File: src/rtl/uart_tx_arbiter.sv
// Round-robin arbiter sharing one UART transmitter between NUM_REQ byte sources.
// Optional transmitter-response timeout enabled by defining UART_ARB_TIMEOUT_EN.
module uart_tx_arbiter #(
  parameter int unsigned DATA_W  = 8,
  parameter int unsigned NUM_REQ = 2,
  parameter int unsigned TIMEOUT = 4096,
  localparam int unsigned GNT_W  = $clog2(NUM_REQ)
) (
  input  logic                      clk,
  input  logic                      reset,
  input  logic [NUM_REQ-1:0]        req_valid,
  input  logic [NUM_REQ*DATA_W-1:0] req_data,
  output logic [NUM_REQ-1:0]        req_ready,
  output logic [NUM_REQ-1:0]        req_done,
  output logic [GNT_W-1:0]          grant_id,
  output logic [DATA_W-1:0]         tx_data,
  output logic                      tx_wr,
  input  logic                      tx_busy,
  output logic                      arb_busy,
  output logic                      err_timeout
);

  typedef enum logic [1:0] {
    IDLE      = 2'd0,
    START     = 2'd1,
    WAIT_BUSY = 2'd2,
    WAIT_DONE = 2'd3
  } state_t;

  state_t              state;
  state_t              state_nxt;
  logic [GNT_W-1:0]    last_grant;
  logic [GNT_W-1:0]    sel;
  logic                sel_vld;
  logic [DATA_W-1:0]   sel_data;
  logic                grant_fire;
  logic                done_fire;
  logic                tmo_fire;
  logic                tmo_hit;

  // First valid requester after last_grant, wrapping modulo NUM_REQ
  always_comb begin
    sel     = '0;
    sel_vld = 1'b0;
    for (int unsigned i = 1; i <= NUM_REQ; i++) begin
      for (int unsigned j = 0; j < NUM_REQ; j++) begin
        if (!sel_vld && req_valid[j] &&
            (32'(j) == (32'(last_grant) + i) % NUM_REQ)) begin
          sel     = GNT_W'(j);
          sel_vld = 1'b1;
        end
      end
    end
  end

  always_comb begin
    sel_data = '0;
    for (int unsigned i = 0; i < NUM_REQ; i++) begin
      if (sel == GNT_W'(i)) begin
        sel_data = req_data[i*DATA_W +: DATA_W];
      end
    end
  end

  always_ff @(posedge clk or negedge reset) begin
    if (!reset) begin
      state <= IDLE;
    end else begin
      state <= state_nxt;
    end
  end

  always_comb begin
    state_nxt  = state;
    req_ready  = '0;
    tx_wr      = 1'b0;
    arb_busy   = (state != IDLE);
    grant_fire = 1'b0;
    done_fire  = 1'b0;
    tmo_fire   = 1'b0;
    case (state)
      IDLE: begin
        if (!tx_busy && sel_vld) begin
          for (int unsigned i = 0; i < NUM_REQ; i++) begin
            req_ready[i] = (sel == GNT_W'(i));
          end
          grant_fire = 1'b1;
          state_nxt  = START;
        end
      end
      START: begin
        tx_wr     = 1'b1;
        state_nxt = WAIT_BUSY;
      end
      WAIT_BUSY: begin
        if (tx_busy) begin
          state_nxt = WAIT_DONE;
        end else if (tmo_hit) begin
          tmo_fire  = 1'b1;
          state_nxt = IDLE;
        end
      end
      WAIT_DONE: begin
        // A normal completion wins over a coincident timeout
        if (!tx_busy) begin
          done_fire = 1'b1;
          state_nxt = IDLE;
        end else if (tmo_hit) begin
          tmo_fire  = 1'b1;
          state_nxt = IDLE;
        end
      end
      default: state_nxt = IDLE;
    endcase
  end

  always_ff @(posedge clk or negedge reset) begin
    if (!reset) begin
      tx_data    <= '0;
      grant_id   <= '0;
      last_grant <= GNT_W'(NUM_REQ - 1);
      req_done   <= '0;
    end else begin
      req_done <= '0;
      if (grant_fire) begin
        tx_data  <= sel_data;
        grant_id <= sel;
      end
      if (done_fire) begin
        for (int unsigned i = 0; i < NUM_REQ; i++) begin
          req_done[i] <= (grant_id == GNT_W'(i));
        end
      end
      if (done_fire || tmo_fire) begin
        last_grant <= grant_id;
      end
    end
  end

`ifdef UART_ARB_TIMEOUT_EN
  localparam int unsigned CNT_W = $clog2(TIMEOUT + 1);

  logic [CNT_W-1:0] tmo_cnt;

  // Counts cycles spent waiting on the transmitter; cleared while entering WAIT_BUSY
  always_ff @(posedge clk or negedge reset) begin
    if (!reset) begin
      tmo_cnt     <= '0;
      err_timeout <= 1'b0;
    end else begin
      err_timeout <= tmo_fire;
      if (state == START) begin
        tmo_cnt <= '0;
      end else if (state == WAIT_BUSY || state == WAIT_DONE) begin
        tmo_cnt <= tmo_cnt + CNT_W'(1);
      end
    end
  end

  assign tmo_hit = (tmo_cnt == CNT_W'(TIMEOUT - 1));
`else
  assign tmo_hit     = 1'b0;
  assign err_timeout = 1'b0;
`endif

endmodule

File: config.mk
export PLATFORM = ihp-sg13g2
export DESIGN_NAME = uart_tx_arbiter
export DESIGN_NICKNAME = d
export VERILOG_FILES = /design/src/rtl/uart_tx_arbiter.sv
export SDC_FILE = /design/constraint.sdc
export NUM_CORES = 1
export LEC_CHECK = 0
export BUFFER_PORTS_ARGS = -buffer_cell sg13g2_buf_2
export CORE_AREA = 18 18 81 84
export DETAILED_ROUTE_END_ITERATION = 10
export DIE_AREA = 0 0 99 102
export HOLD_SLACK_MARGIN = 0.12
export RECOVER_POWER = 100
export SLEW_MARGIN = 20
export SYNTH_ARGS = -nofsm -noshare
export SYNTH_HDL_FRONTEND = slang
export SYNTH_SLANG_ARGS = --single-unit
File: constraint.sdc
create_clock -name clk -period 0.9 [get_ports clk]
set_input_delay 0.09 -clock clk [delete_from_list [all_inputs] [get_ports clk]]
set_output_delay 0.09 -clock clk [all_outputs]
set_load 0.05 [all_outputs]
==> impl_metrics.env, run 1 <==
export IMPL_syn2layout_area_growth_pct=62.4
export IMPL_dp_hpwl_mm=2.34
export IMPL_vias=652
export IMPL_cap_violations=0
export IMPL_synth_most_common_cell="inv_1"
export IMPL_violations="negative setup slack"
export IMPL_diodes=0
export IMPL_hp_class="primary input to flop"
export IMPL_critPathCaptureType="primary output"
export IMPL_grt_first_pass_wirelength_mm=4.94
export IMPL_drive_gt1_frac=0.263
export IMPL_cp_max_fo=4
export IMPL_syn_nets=93
export IMPL_syn_avg_cell_area_sq_um=16.7
export IMPL_required_ps=810
export IMPL_critical_path_class="flop to primary output"
export IMPL_grt_pass1_vias=757
export IMPL_fillers=246
export IMPL_wl_per_cell_um=22.8
export IMPL_dr_pass1_iters=4
export IMPL_ys_ff_latch=14
export IMPL_start_util=0.300
export IMPL_synth_area_mux_share=0
export IMPL_netlist_area_sq_um=1200
export IMPL_rows=17
export IMPL_maxSlewViolCount=0
export IMPL_synthSimpleGateAreaFrac=0.107
export IMPL_ant_nets=0
export IMPL_metal3WireLength_mm=1.28
export IMPL_clock_path_buffers=2
export IMPL_h_tree_depth=1
export IMPL_power_density_nw_per_um2=1250
export IMPL_max_freq_ghz=1.07
export IMPL_numCtsBuffers=3
export IMPL_slew_headroom=0.911
export IMPL_synthTopCellsByArea="dfrbpq_1 57%, a221oi_1 9.7%, inv_1 9.1%, a21oi_1 7.6%, buf_4 2.4%"
export IMPL_setup_slack_ps=-38.1
export IMPL_hold_end="state[0]"
export IMPL_cts_tree="built"
export IMPL_cp_data_arrival_time_ps=850
export IMPL_multi_input_comb_area_sq_um=347
export IMPL_hold_violations=0
export IMPL_skew_ps=1.09
export IMPL_regToRegStartpoint="state[1]"
export IMPL_setup_viol=2
export IMPL_status="finished with violations"
export IMPL_layout_nets=156
export IMPL_synth_xor_area_share=0
export IMPL_grt_max_degree=9
export IMPL_via_per_inst=4.90
export IMPL_synth_commonest_cells="20 x inv_1, 14 x dfrbpq_1, 10 x a21oi_1"
export IMPL_grt_overflow_total=0
export IMPL_r2r_slack_ps=20
export IMPL_rsz0062_at_grt="yes"
export IMPL_yosysSeqAreaShare=0.571
export IMPL_ff_latch_area_sq_um=691
export IMPL_ff2ff_path_depth=5
export IMPL_drc=0
export IMPL_leakagePower_uw=0.143
export IMPL_ys_warn_count=1
export IMPL_holdCritStartpoint="tx_busy"
export IMPL_whs_path_depth=3
export IMPL_fp_dieW_um=99
export IMPL_worst_pin_slew_ps=224
export IMPL_drtIter0Drc=46
export IMPL_syn_inst=72
export IMPL_synth_comb_area_leader="compound AO/OA/AOI/OAI gates"
export IMPL_r2r_end="tx_data[4]"
export IMPL_vdd_ir_drop_worst_uv=11400
export IMPL_synth_cell_types=17
export IMPL_synth_top_flop_cell="dfrbpq_1"
export IMPL_place_congestion=0.513
export IMPL_root_buffer="buf_2"
export IMPL_drt_wl_total_mm=3.03
export IMPL_period_minus_slack_ps=938
export IMPL_track_usage=0.0447
export IMPL_clk_pin_slew_ps=70
export IMPL_place_ws_ps=55.2
export IMPL_antenna_found_initial=0
export IMPL_finalCritPeriodShare=1.04
export IMPL_synth_top_area_share=0.571
export IMPL_clkSinkCount=14
export IMPL_final_cell_count_no_fill=133
export IMPL_die_y_um=102
export IMPL_numPortBuffers=35
export IMPL_route_metal4_wl_um=9
export IMPL_critPathLaunchType="flop"
export IMPL_die_area_sq_um=10100
export IMPL_synth_top_area_cell="dfrbpq_1"
export IMPL_drv_fanout=0
export IMPL_synth_compound_area_share=0.181
export IMPL_clock_latency_ps=170
export IMPL_drt_metal2_wl_mm=1.74
export IMPL_nWellTaps=0
export IMPL_place_inst=111
export IMPL_core_area_sq_um=4010
export IMPL_io_pins=37
[cell usage in the layout, fill, tap and decap left out, types with 3 or more instances in the layout]
master,netlist,layout
a21oi_1,10,10
a221oi_1,8,8
buf_1,2,19
buf_2,1,26
buf_8,0,3
dfrbpq_1,14,11
dfrbpq_2,0,3
dlygate4sd3_1,0,16
inv_1,20,20
or2_1,3,3
[state kept, by name, indices dropped and copies added, names as in the netlist]
name and count:
grant_id 1, tx_data 8, last_grant 1, state 2, req_done 2
[per-stage QoR]
stage / utilization / instance area, sq um / power (uW) / TNS, ps / hold slack, ps
floorplan: - / 1200 / 1910 / 0 / 187
global placement: 0.385 / 1540 / 2210 / 0 / 256
detailed placement: 0.385 / 1540 / 2230 / 0 / 261
CTS: 0.493 / 1980 / 2510 / -26.8 / 130
global route: 0.486 / 1950 / 2580 / -455 / 142
finish: 0.486 / 1950 / 2450 / -75.8 / 137
[worst max path at each step]
stage	startpoint	end	slack (ps)	depth (start not counted)
2_1_floorplan	state[1]	tx_data[0]	110	4
3_3_place_gp	state[0]	req_ready[1]	90	4
3_5_place_dp	state[0]	req_ready[1]	60	4
4_1_cts	state[1]	req_ready[1]	-20	4
5_1_grt	state[1]	req_ready[0]	-100	4
6_report	state[1]	req_ready[0]	-40	4
[worst max-delay path, stage by stage, from the launching register on]
cell and delay, ps:
dfrbpq_2 200, nor3_2 130, and3_1 170, buf_8 90, buf_16 70
[metal layers]
metal / global-route usage / up-vias / part of all wire
Metal5: 0 / - / 0
Metal4: 0 / 0 / 0.0030
Metal3: 0.0673 / 4 / 0.42
Metal2: 0.117 / 278 / 0.57
Metal1: - / 370 / -
[power by group]
group,internal (uW),switching [uW]
clock,67.2,119
combinational,320,660
sequential,1190,87.1
total,1580,866
[cell families (layout without fill, tap and decap cells)]
group,Yosys count,after routing
AO/OA/AOI/OAI,19,19
buffers and inverters,25,86
flip-flops,14,14
other,1,1
AND/OR/NAND/NOR,13,13
[area by class of cell]
class,count,share of cell area
clock buffer,3,0.0140
inverter,20,0.0558
multi-input combinational,32,0.178
sequential,14,0.354
tie,1,0.00372
timing repair buffer,63,0.394
[what timing repair did]
item,CTS,global route
pin swaps,3,1
setup endpoints to repair,2,11
endpoints found under the hold margin,8,0
setup buffers,6,1
hold buffers,16,0
resized for setup,10,5
No activity file was read; power rests on OpenSTA's default activity.
==> run 2, diff against run 1 <==
--- a/config.mk
+++ b/config.mk
@@ -5,12 +5,15 @@
 export SDC_FILE = /design/constraint.sdc
 export NUM_CORES = 1
 export LEC_CHECK = 0
+export ABC_AREA = 1
 export BUFFER_PORTS_ARGS = -buffer_cell sg13g2_buf_2
 export CORE_AREA = 18 18 81 84
 export DETAILED_ROUTE_END_ITERATION = 10
 export DIE_AREA = 0 0 99 102
+export GPL_ROUTABILITY_DRIVEN = 0
 export HOLD_SLACK_MARGIN = 0.12
 export RECOVER_POWER = 100
+export SETUP_SLACK_MARGIN = 0.15
 export SLEW_MARGIN = 20
 export SYNTH_ARGS = -nofsm -noshare
 export SYNTH_HDL_FRONTEND = slang
==> run 2 against run 1 <==
  * The run still ends with negative setup slack unresolved
  * Utilization fell by 2.1 points
  * Via count up 12%
  * Largest cell class is now flip-flops and latches
  * First-iteration DRC count shrank 30%
  * Critical path type unchanged
  * Synthesized cell count up 21%
  * Cell count is 7.5% higher
  * Worst hold slack better by 19 ps
  * Sequential power hardly changed
  * Clock skew hardly changed
  * Critical path depth up 2
  * Combinational power increased by 11%
  * Fmax shrank 0.95%
  * Sequential share of layout area up 1.6 points
==> impl_metrics.env, run 2 <==
export IMPL_status="finished with violations"
export IMPL_violations="negative setup slack"
export IMPL_final_cell_mix="27 x buf_2, 25 x buf_1, 17 x nand3_1, 16 x nand2_1, 11 x dfrbpq_1"
export IMPL_syn_avg_cell_area_sq_um=15.1
export IMPL_cp_data_arrival_time_ps=860
export IMPL_antenna_found_initial=0
export IMPL_largest_registers="tx_data: 8 flops, req_done: 2 flops, state: 2 flops"
export IMPL_netlist_area_sq_um=1320
export IMPL_ys_ff_latch=14
export IMPL_ys_warn_count=1
export IMPL_syn2layout_area_growth_pct=41.9
export IMPL_grt_max_degree=9
export IMPL_fp_dieW_um=99
export IMPL_root_buffer="buf_2"
export IMPL_critPathCaptureType="primary output"
export IMPL_drive_gt1_frac=0.336
export IMPL_drtIter0Drc=32
export IMPL_drt_metal2_wl_mm=1.99
export IMPL_hp_class="primary input to flop"
export IMPL_core_area_sq_um=4010
export IMPL_diodes=0
export IMPL_grt_first_pass_wirelength_mm=4.73
export IMPL_fillers=248
export IMPL_drv_fanout=0
export IMPL_cap_violations=0
export IMPL_cp_max_fo=2
export IMPL_final_common_cell="buf_2"
export IMPL_r2r_end="tx_data[1]"
export IMPL_power_density_nw_per_um2=1370
export IMPL_maxSlewViolCount=0
export IMPL_largest_reg_flops=8
export IMPL_via_per_inst=5.13
export IMPL_start_util=0.328
export IMPL_worst_pin_slew_ps=234
export IMPL_clock_path_buffers=2
export IMPL_synth_most_common_cell="nand3_1"
export IMPL_clock_latency_ps=170
export IMPL_die_area_sq_um=10100
export IMPL_numPortBuffers=35
export IMPL_io_pins=37
export IMPL_r2r_slack_ps=-20
export IMPL_holdWs_ps=155
export IMPL_synth_top_flop_cell="dfrbpq_1"
export IMPL_drt_wl_total_mm=3.29
export IMPL_hold_violations=0
export IMPL_synthTopCellsByArea="dfrbpq_1 52%, nand3_1 12%, nand2_1 8.8%, nand2b_1 5.5%, inv_1 4.1%"
export IMPL_rows=17
export IMPL_vias=733
export IMPL_ff2ff_path_depth=7
export IMPL_nWellTaps=0
export IMPL_layout_nets=166
export IMPL_setup_slack_ps=-47.1
export IMPL_rsz0062_at_grt="yes"
export IMPL_numCtsBuffers=3
export IMPL_setup_viol=8
export IMPL_yosysSeqAreaShare=0.521
export IMPL_leakagePower_uw=0.145
export IMPL_drc=0
export IMPL_dp_hpwl_mm=2.42
export IMPL_cts_tree="built"
export IMPL_ff_latch_area_sq_um=691
export IMPL_ant_nets=0
export IMPL_dr_pass1_iters=4
export IMPL_h_tree_depth=1
export IMPL_hold_end="tx_data[3]"
export IMPL_clkSinkCount=14
export IMPL_vdd_ir_drop_worst_uv=5120
export IMPL_skew_ps=0.730
export IMPL_synth_top_area_cell="dfrbpq_1"
export IMPL_synth_top_area_share=0.521
export IMPL_whs_path_depth=4
export IMPL_largest_register="tx_data"
export IMPL_synth_commonest_cells="17 x nand3_1, 16 x nand2_1, 14 x dfrbpq_1"
export IMPL_track_usage=0.0433
export IMPL_die_y_um=102
export IMPL_clk_pin_slew_ps=70
export IMPL_critical_path_class="flop to primary output"
export IMPL_critPathLaunchType="flop"
export IMPL_holdCritStartpoint="req_data[3]"
export IMPL_slew_headroom=0.906
export IMPL_route_metal4_wl_um=37
export IMPL_syn_inst=87
export IMPL_place_ws_ps=52.3
export IMPL_finalCritPeriodShare=1.05
export IMPL_period_minus_slack_ps=947
export IMPL_synth_cell_types=18
export IMPL_max_freq_ghz=1.06
export IMPL_multi_input_comb_area_sq_um=506
export IMPL_required_ps=810
export IMPL_syn_nets=108
export IMPL_grt_overflow_total=0
export IMPL_dr_max_layer_used="Metal4"
export IMPL_metal3WireLength_mm=1.25
export IMPL_wl_per_cell_um=23.0
export IMPL_regToRegStartpoint="state[0]"
export IMPL_grt_pass1_vias=689
-- run 2: kinds of logic (layout without fill, tap and decap cells) --
logic type / count (synthesis) / after routing / share of synthesized area
AND/OR/NAND/NOR: 55 / 55 / 0.360
buffers and inverters: 15 / 71 / 0.0966
flip-flops: 14 / 14 / 0.521
AO/OA/AOI/OAI: 2 / 2 / 0.0166
other: 1 / 1 / 0.00552
-- run 2: per-layer routing --
layer   vias up  GRT usage
Metal1      391          -
Metal2      334      0.125
Metal3        8     0.0557
Metal4        0          0
Metal5        -          0
-- run 2: power by group --
| group | internal (uW) | switching (uW) |
|---|---|---|
| clock | 67.1 | 116 |
| sequential | 1200 | 92.0 |
| combinational | 380 | 711 |
| total | 1640 | 919 |
-- run 2: worst max-delay path by stage --
stage	start	end	slack (ps)	cells after the start
5_1_grt	state[0]	req_ready[0]	-110	6
6_report	state[0]	req_ready[0]	-50	6
2_1_floorplan	state[1]	grant_id	60	6
3_3_place_gp	state[1]	req_ready[0]	90	6
4_1_cts	state[1]	req_ready[0]	-20	6
3_5_place_dp	state[1]	tx_data[1]	50	6
-- run 2: cell type report --
class	instances	area share
inverter	12	0.0418
timing repair buffer	56	0.298
tie	1	0.00389
multi-input combinational	57	0.271
clock buffer	3	0.0146
sequential	14	0.370
-- run 2: critical path, cell delays in order (launching register included) --
cell and delay, ps:
dfrbpq_2 210, nor2_2 80, nand2_2 70, nor2_2 100, inv_4 40, nor2b_2 80, buf_8 100
-- run 2: metrics by stage --
step                 util  instance area (sq um)  total power (uW)  std cells  TNS (ps)
floorplan               -                   1320              1950         87         0
global placement    0.410                   1640              2250        125         0
detailed placement  0.410                   1640              2260        125         0
CTS                 0.455                   1820              2550        138     -26.3
global route        0.466                   1870              2680        143      -637
finish              0.466                   1870              2560        143      -157
-- run 2: what timing repair did --
action | in CTS | in global routing
hold buffers | 1 | 0
endpoints found under the setup margin | 13 | 17
setup buffers | 9 | 5
endpoints found under the hold margin | 1 | 0
resized for setup | 13 | 9
pin swaps | 2 | 11
==> run 3, diff against run 2 <==
--- a/config.mk
+++ b/config.mk
@@ -8,6 +8,8 @@
 export ABC_AREA = 1
 export BUFFER_PORTS_ARGS = -buffer_cell sg13g2_buf_2
 export CORE_AREA = 18 18 81 84
+export CTS_BUF_LIST = sg13g2_buf_4 sg13g2_buf_8
+export CTS_CLUSTER_SIZE = 7
 export DETAILED_ROUTE_END_ITERATION = 10
 export DIE_AREA = 0 0 99 102
 export GPL_ROUTABILITY_DRIVEN = 0
==> run 3 against run 2 <==
  * Sequential share of layout area increased by 1.1 points
  * Fmax increased by 4.0%
  * Clock-buffer cell count is the same
  * Via count fell by 6.4%
  * The run still ends with negative setup slack unresolved
  * Clock power rose by 34%
  * Utilization fell by 1.4 points
  * Critical endpoint unchanged
  * Largest power group unchanged
==> impl_metrics.env, run 3 (synthesized netlist as in run 2, its figures left out) <==
export IMPL_dr_pass1_iters=4
export IMPL_critPathLaunchType="flop"
export IMPL_start_util=0.328
export IMPL_drtIter0Drc=27
export IMPL_grt_first_pass_wirelength_mm=4.67
export IMPL_fp_dieW_um=99
export IMPL_r2r_slack_ps=0
export IMPL_holdCritStartpoint="req_data[3]"
export IMPL_root_buffer="buf_4"
export IMPL_numCtsBuffers=3
export IMPL_core_area_sq_um=4010
export IMPL_track_usage=0.0426
export IMPL_drt_wl_total_mm=3.09
export IMPL_fin_area_sq_um=1810
export IMPL_numPortBuffers=35
export IMPL_io_pins=37
export IMPL_cts_tree="built"
export IMPL_largest_reg_flops=8
export IMPL_grt_pass1_vias=689
export IMPL_required_ps=810
export IMPL_layout_nets=162
export IMPL_rows=17
export IMPL_placed_area_sq_um=1640
export IMPL_finalCritPeriodShare=1.01
export IMPL_grt_most_used_layer="Metal2"
export IMPL_fillers=253
export IMPL_cap_violations=0
export IMPL_violations="negative setup slack"
export IMPL_grtUsagemetal2=0.123
export IMPL_critical_path_class="flop to primary output"
export IMPL_clkSinkCount=14
export IMPL_syn2layout_area_growth_pct=37.5
export IMPL_grt_util_metal4=0
export IMPL_largest_registers="tx_data: 8 flops, req_done: 2 flops, state: 2 flops"
export IMPL_drv_fanout=0
export IMPL_setup_slack_ps=-10.7
export IMPL_whs_path_depth=4
export IMPL_vdd_ir_drop_worst_uv=5310
export IMPL_critPathCaptureType="primary output"
export IMPL_vias=686
export IMPL_final_cell_mix="25 x buf_1, 22 x buf_2, 17 x nand3_1, 16 x nand2_1, 12 x dfrbpq_1"
export IMPL_maxSlewViolCount=0
export IMPL_clock_path_buffers=2
export IMPL_antenna_found_initial=0
export IMPL_grt_overflow_total=0
export IMPL_via_per_inst=4.94
export IMPL_power_total_uw=2550
export IMPL_clk_pin_slew_ps=50
export IMPL_worst_pin_slew_ps=247
export IMPL_die_area_sq_um=10100
export IMPL_skew_ps=1.33
export IMPL_clock_latency_ps=170
export IMPL_cp_max_fo=3
export IMPL_max_freq_ghz=1.10
export IMPL_slew_headroom=0.901
export IMPL_ff2ff_path_depth=7
export IMPL_status="finished with violations"
export IMPL_cp_data_arrival_time_ps=820
export IMPL_dp_hpwl_mm=2.42
export IMPL_ant_nets=0
export IMPL_period_minus_slack_ps=911
export IMPL_metal3_usage=0.0546
export IMPL_r2r_end="tx_data[1]"
export IMPL_place_ws_ps=52.3
export IMPL_hold_end="tx_data[3]"
export IMPL_largest_register="tx_data"
export IMPL_nWellTaps=0
export IMPL_hold_violations=0
export IMPL_h_tree_depth=1
export IMPL_rsz0062_at_grt="yes"
export IMPL_leakagePower_uw=0.146
export IMPL_power_density_nw_per_um2=1410
export IMPL_drc=0
export IMPL_wl_per_cell_um=22.2
export IMPL_die_y_um=102
export IMPL_final_common_cell="buf_1"
export IMPL_regToRegStartpoint="state[0]"
export IMPL_final_core_util=0.451
export IMPL_hp_class="primary input to flop"
export IMPL_setup_viol=2
export IMPL_diodes=0
export IMPL_grt_max_degree=9
export IMPL_drive_gt1_frac=0.295
-- run 3: how the worst max path moves through the flow --
stage                        start           end  slack (ps)
after floorplan           state[1]      grant_id          60
after CTS                 state[1]  req_ready[0]          -3
final                     state[0]  req_ready[0]         -10
after global routing      state[0]  req_ready[0]         -60
after global placement    state[1]  req_ready[0]          90
after detailed placement  state[1]    tx_data[1]          50
-- run 3: final cells by class --
class	instances	area (sq um)	share of cell area
flip-flops and latches	14	689	0.381
multi-input cells	57	499	0.276
repair buffers	52	492	0.272
inverters	12	78.0	0.0431
clock buffers	3	43.5	0.0241
tie cells	1	7.26	0.00401
-- run 3: what timing repair did --
action | CTS | global route
hold buffers | 1 | 0
setup endpoints to repair | 11 | 16
gates resized for setup | 11 | 4
endpoints found under the hold margin | 1 | 0
pin swaps | 2 | 4
setup buffers | 8 | 2
-- run 3: metrics by stage --
| stage | hold WS, ps | setup TNS (ps) | instances |
|---|---|---|---|
| floorplan | 187 | 0 | 87 |
| global placement | 277 | 0 | 125 |
| detailed placement | 276 | 0 | 125 |
| CTS | 150 | -2.96 | 137 |
| global route | 155 | -361 | 139 |
| finish | 157 | -15.5 | 139 |
-- run 3: layer usage --
layer / share of wire / routed length, um
Metal3: 0.38 / 1170
Metal4: 0.0042 / 13
Metal2: 0.62 / 1900
Metal5: 0 / 0
-- run 3: report_power, final --
group / switching, uW / internal (uW) / total (uW)
registers: 92.8 / 1200 / 1290
logic: 685 / 326 / 1010
clock network: 124 / 123 / 247
-- run 3: worst max-delay path: stages (launching register included) --
cell,delay (ps)
dfrbpq_2,200
nor2_2,80
nand2_2,60
nor2_2,100
inv_4,40
nor2b_2,70
buf_8,100
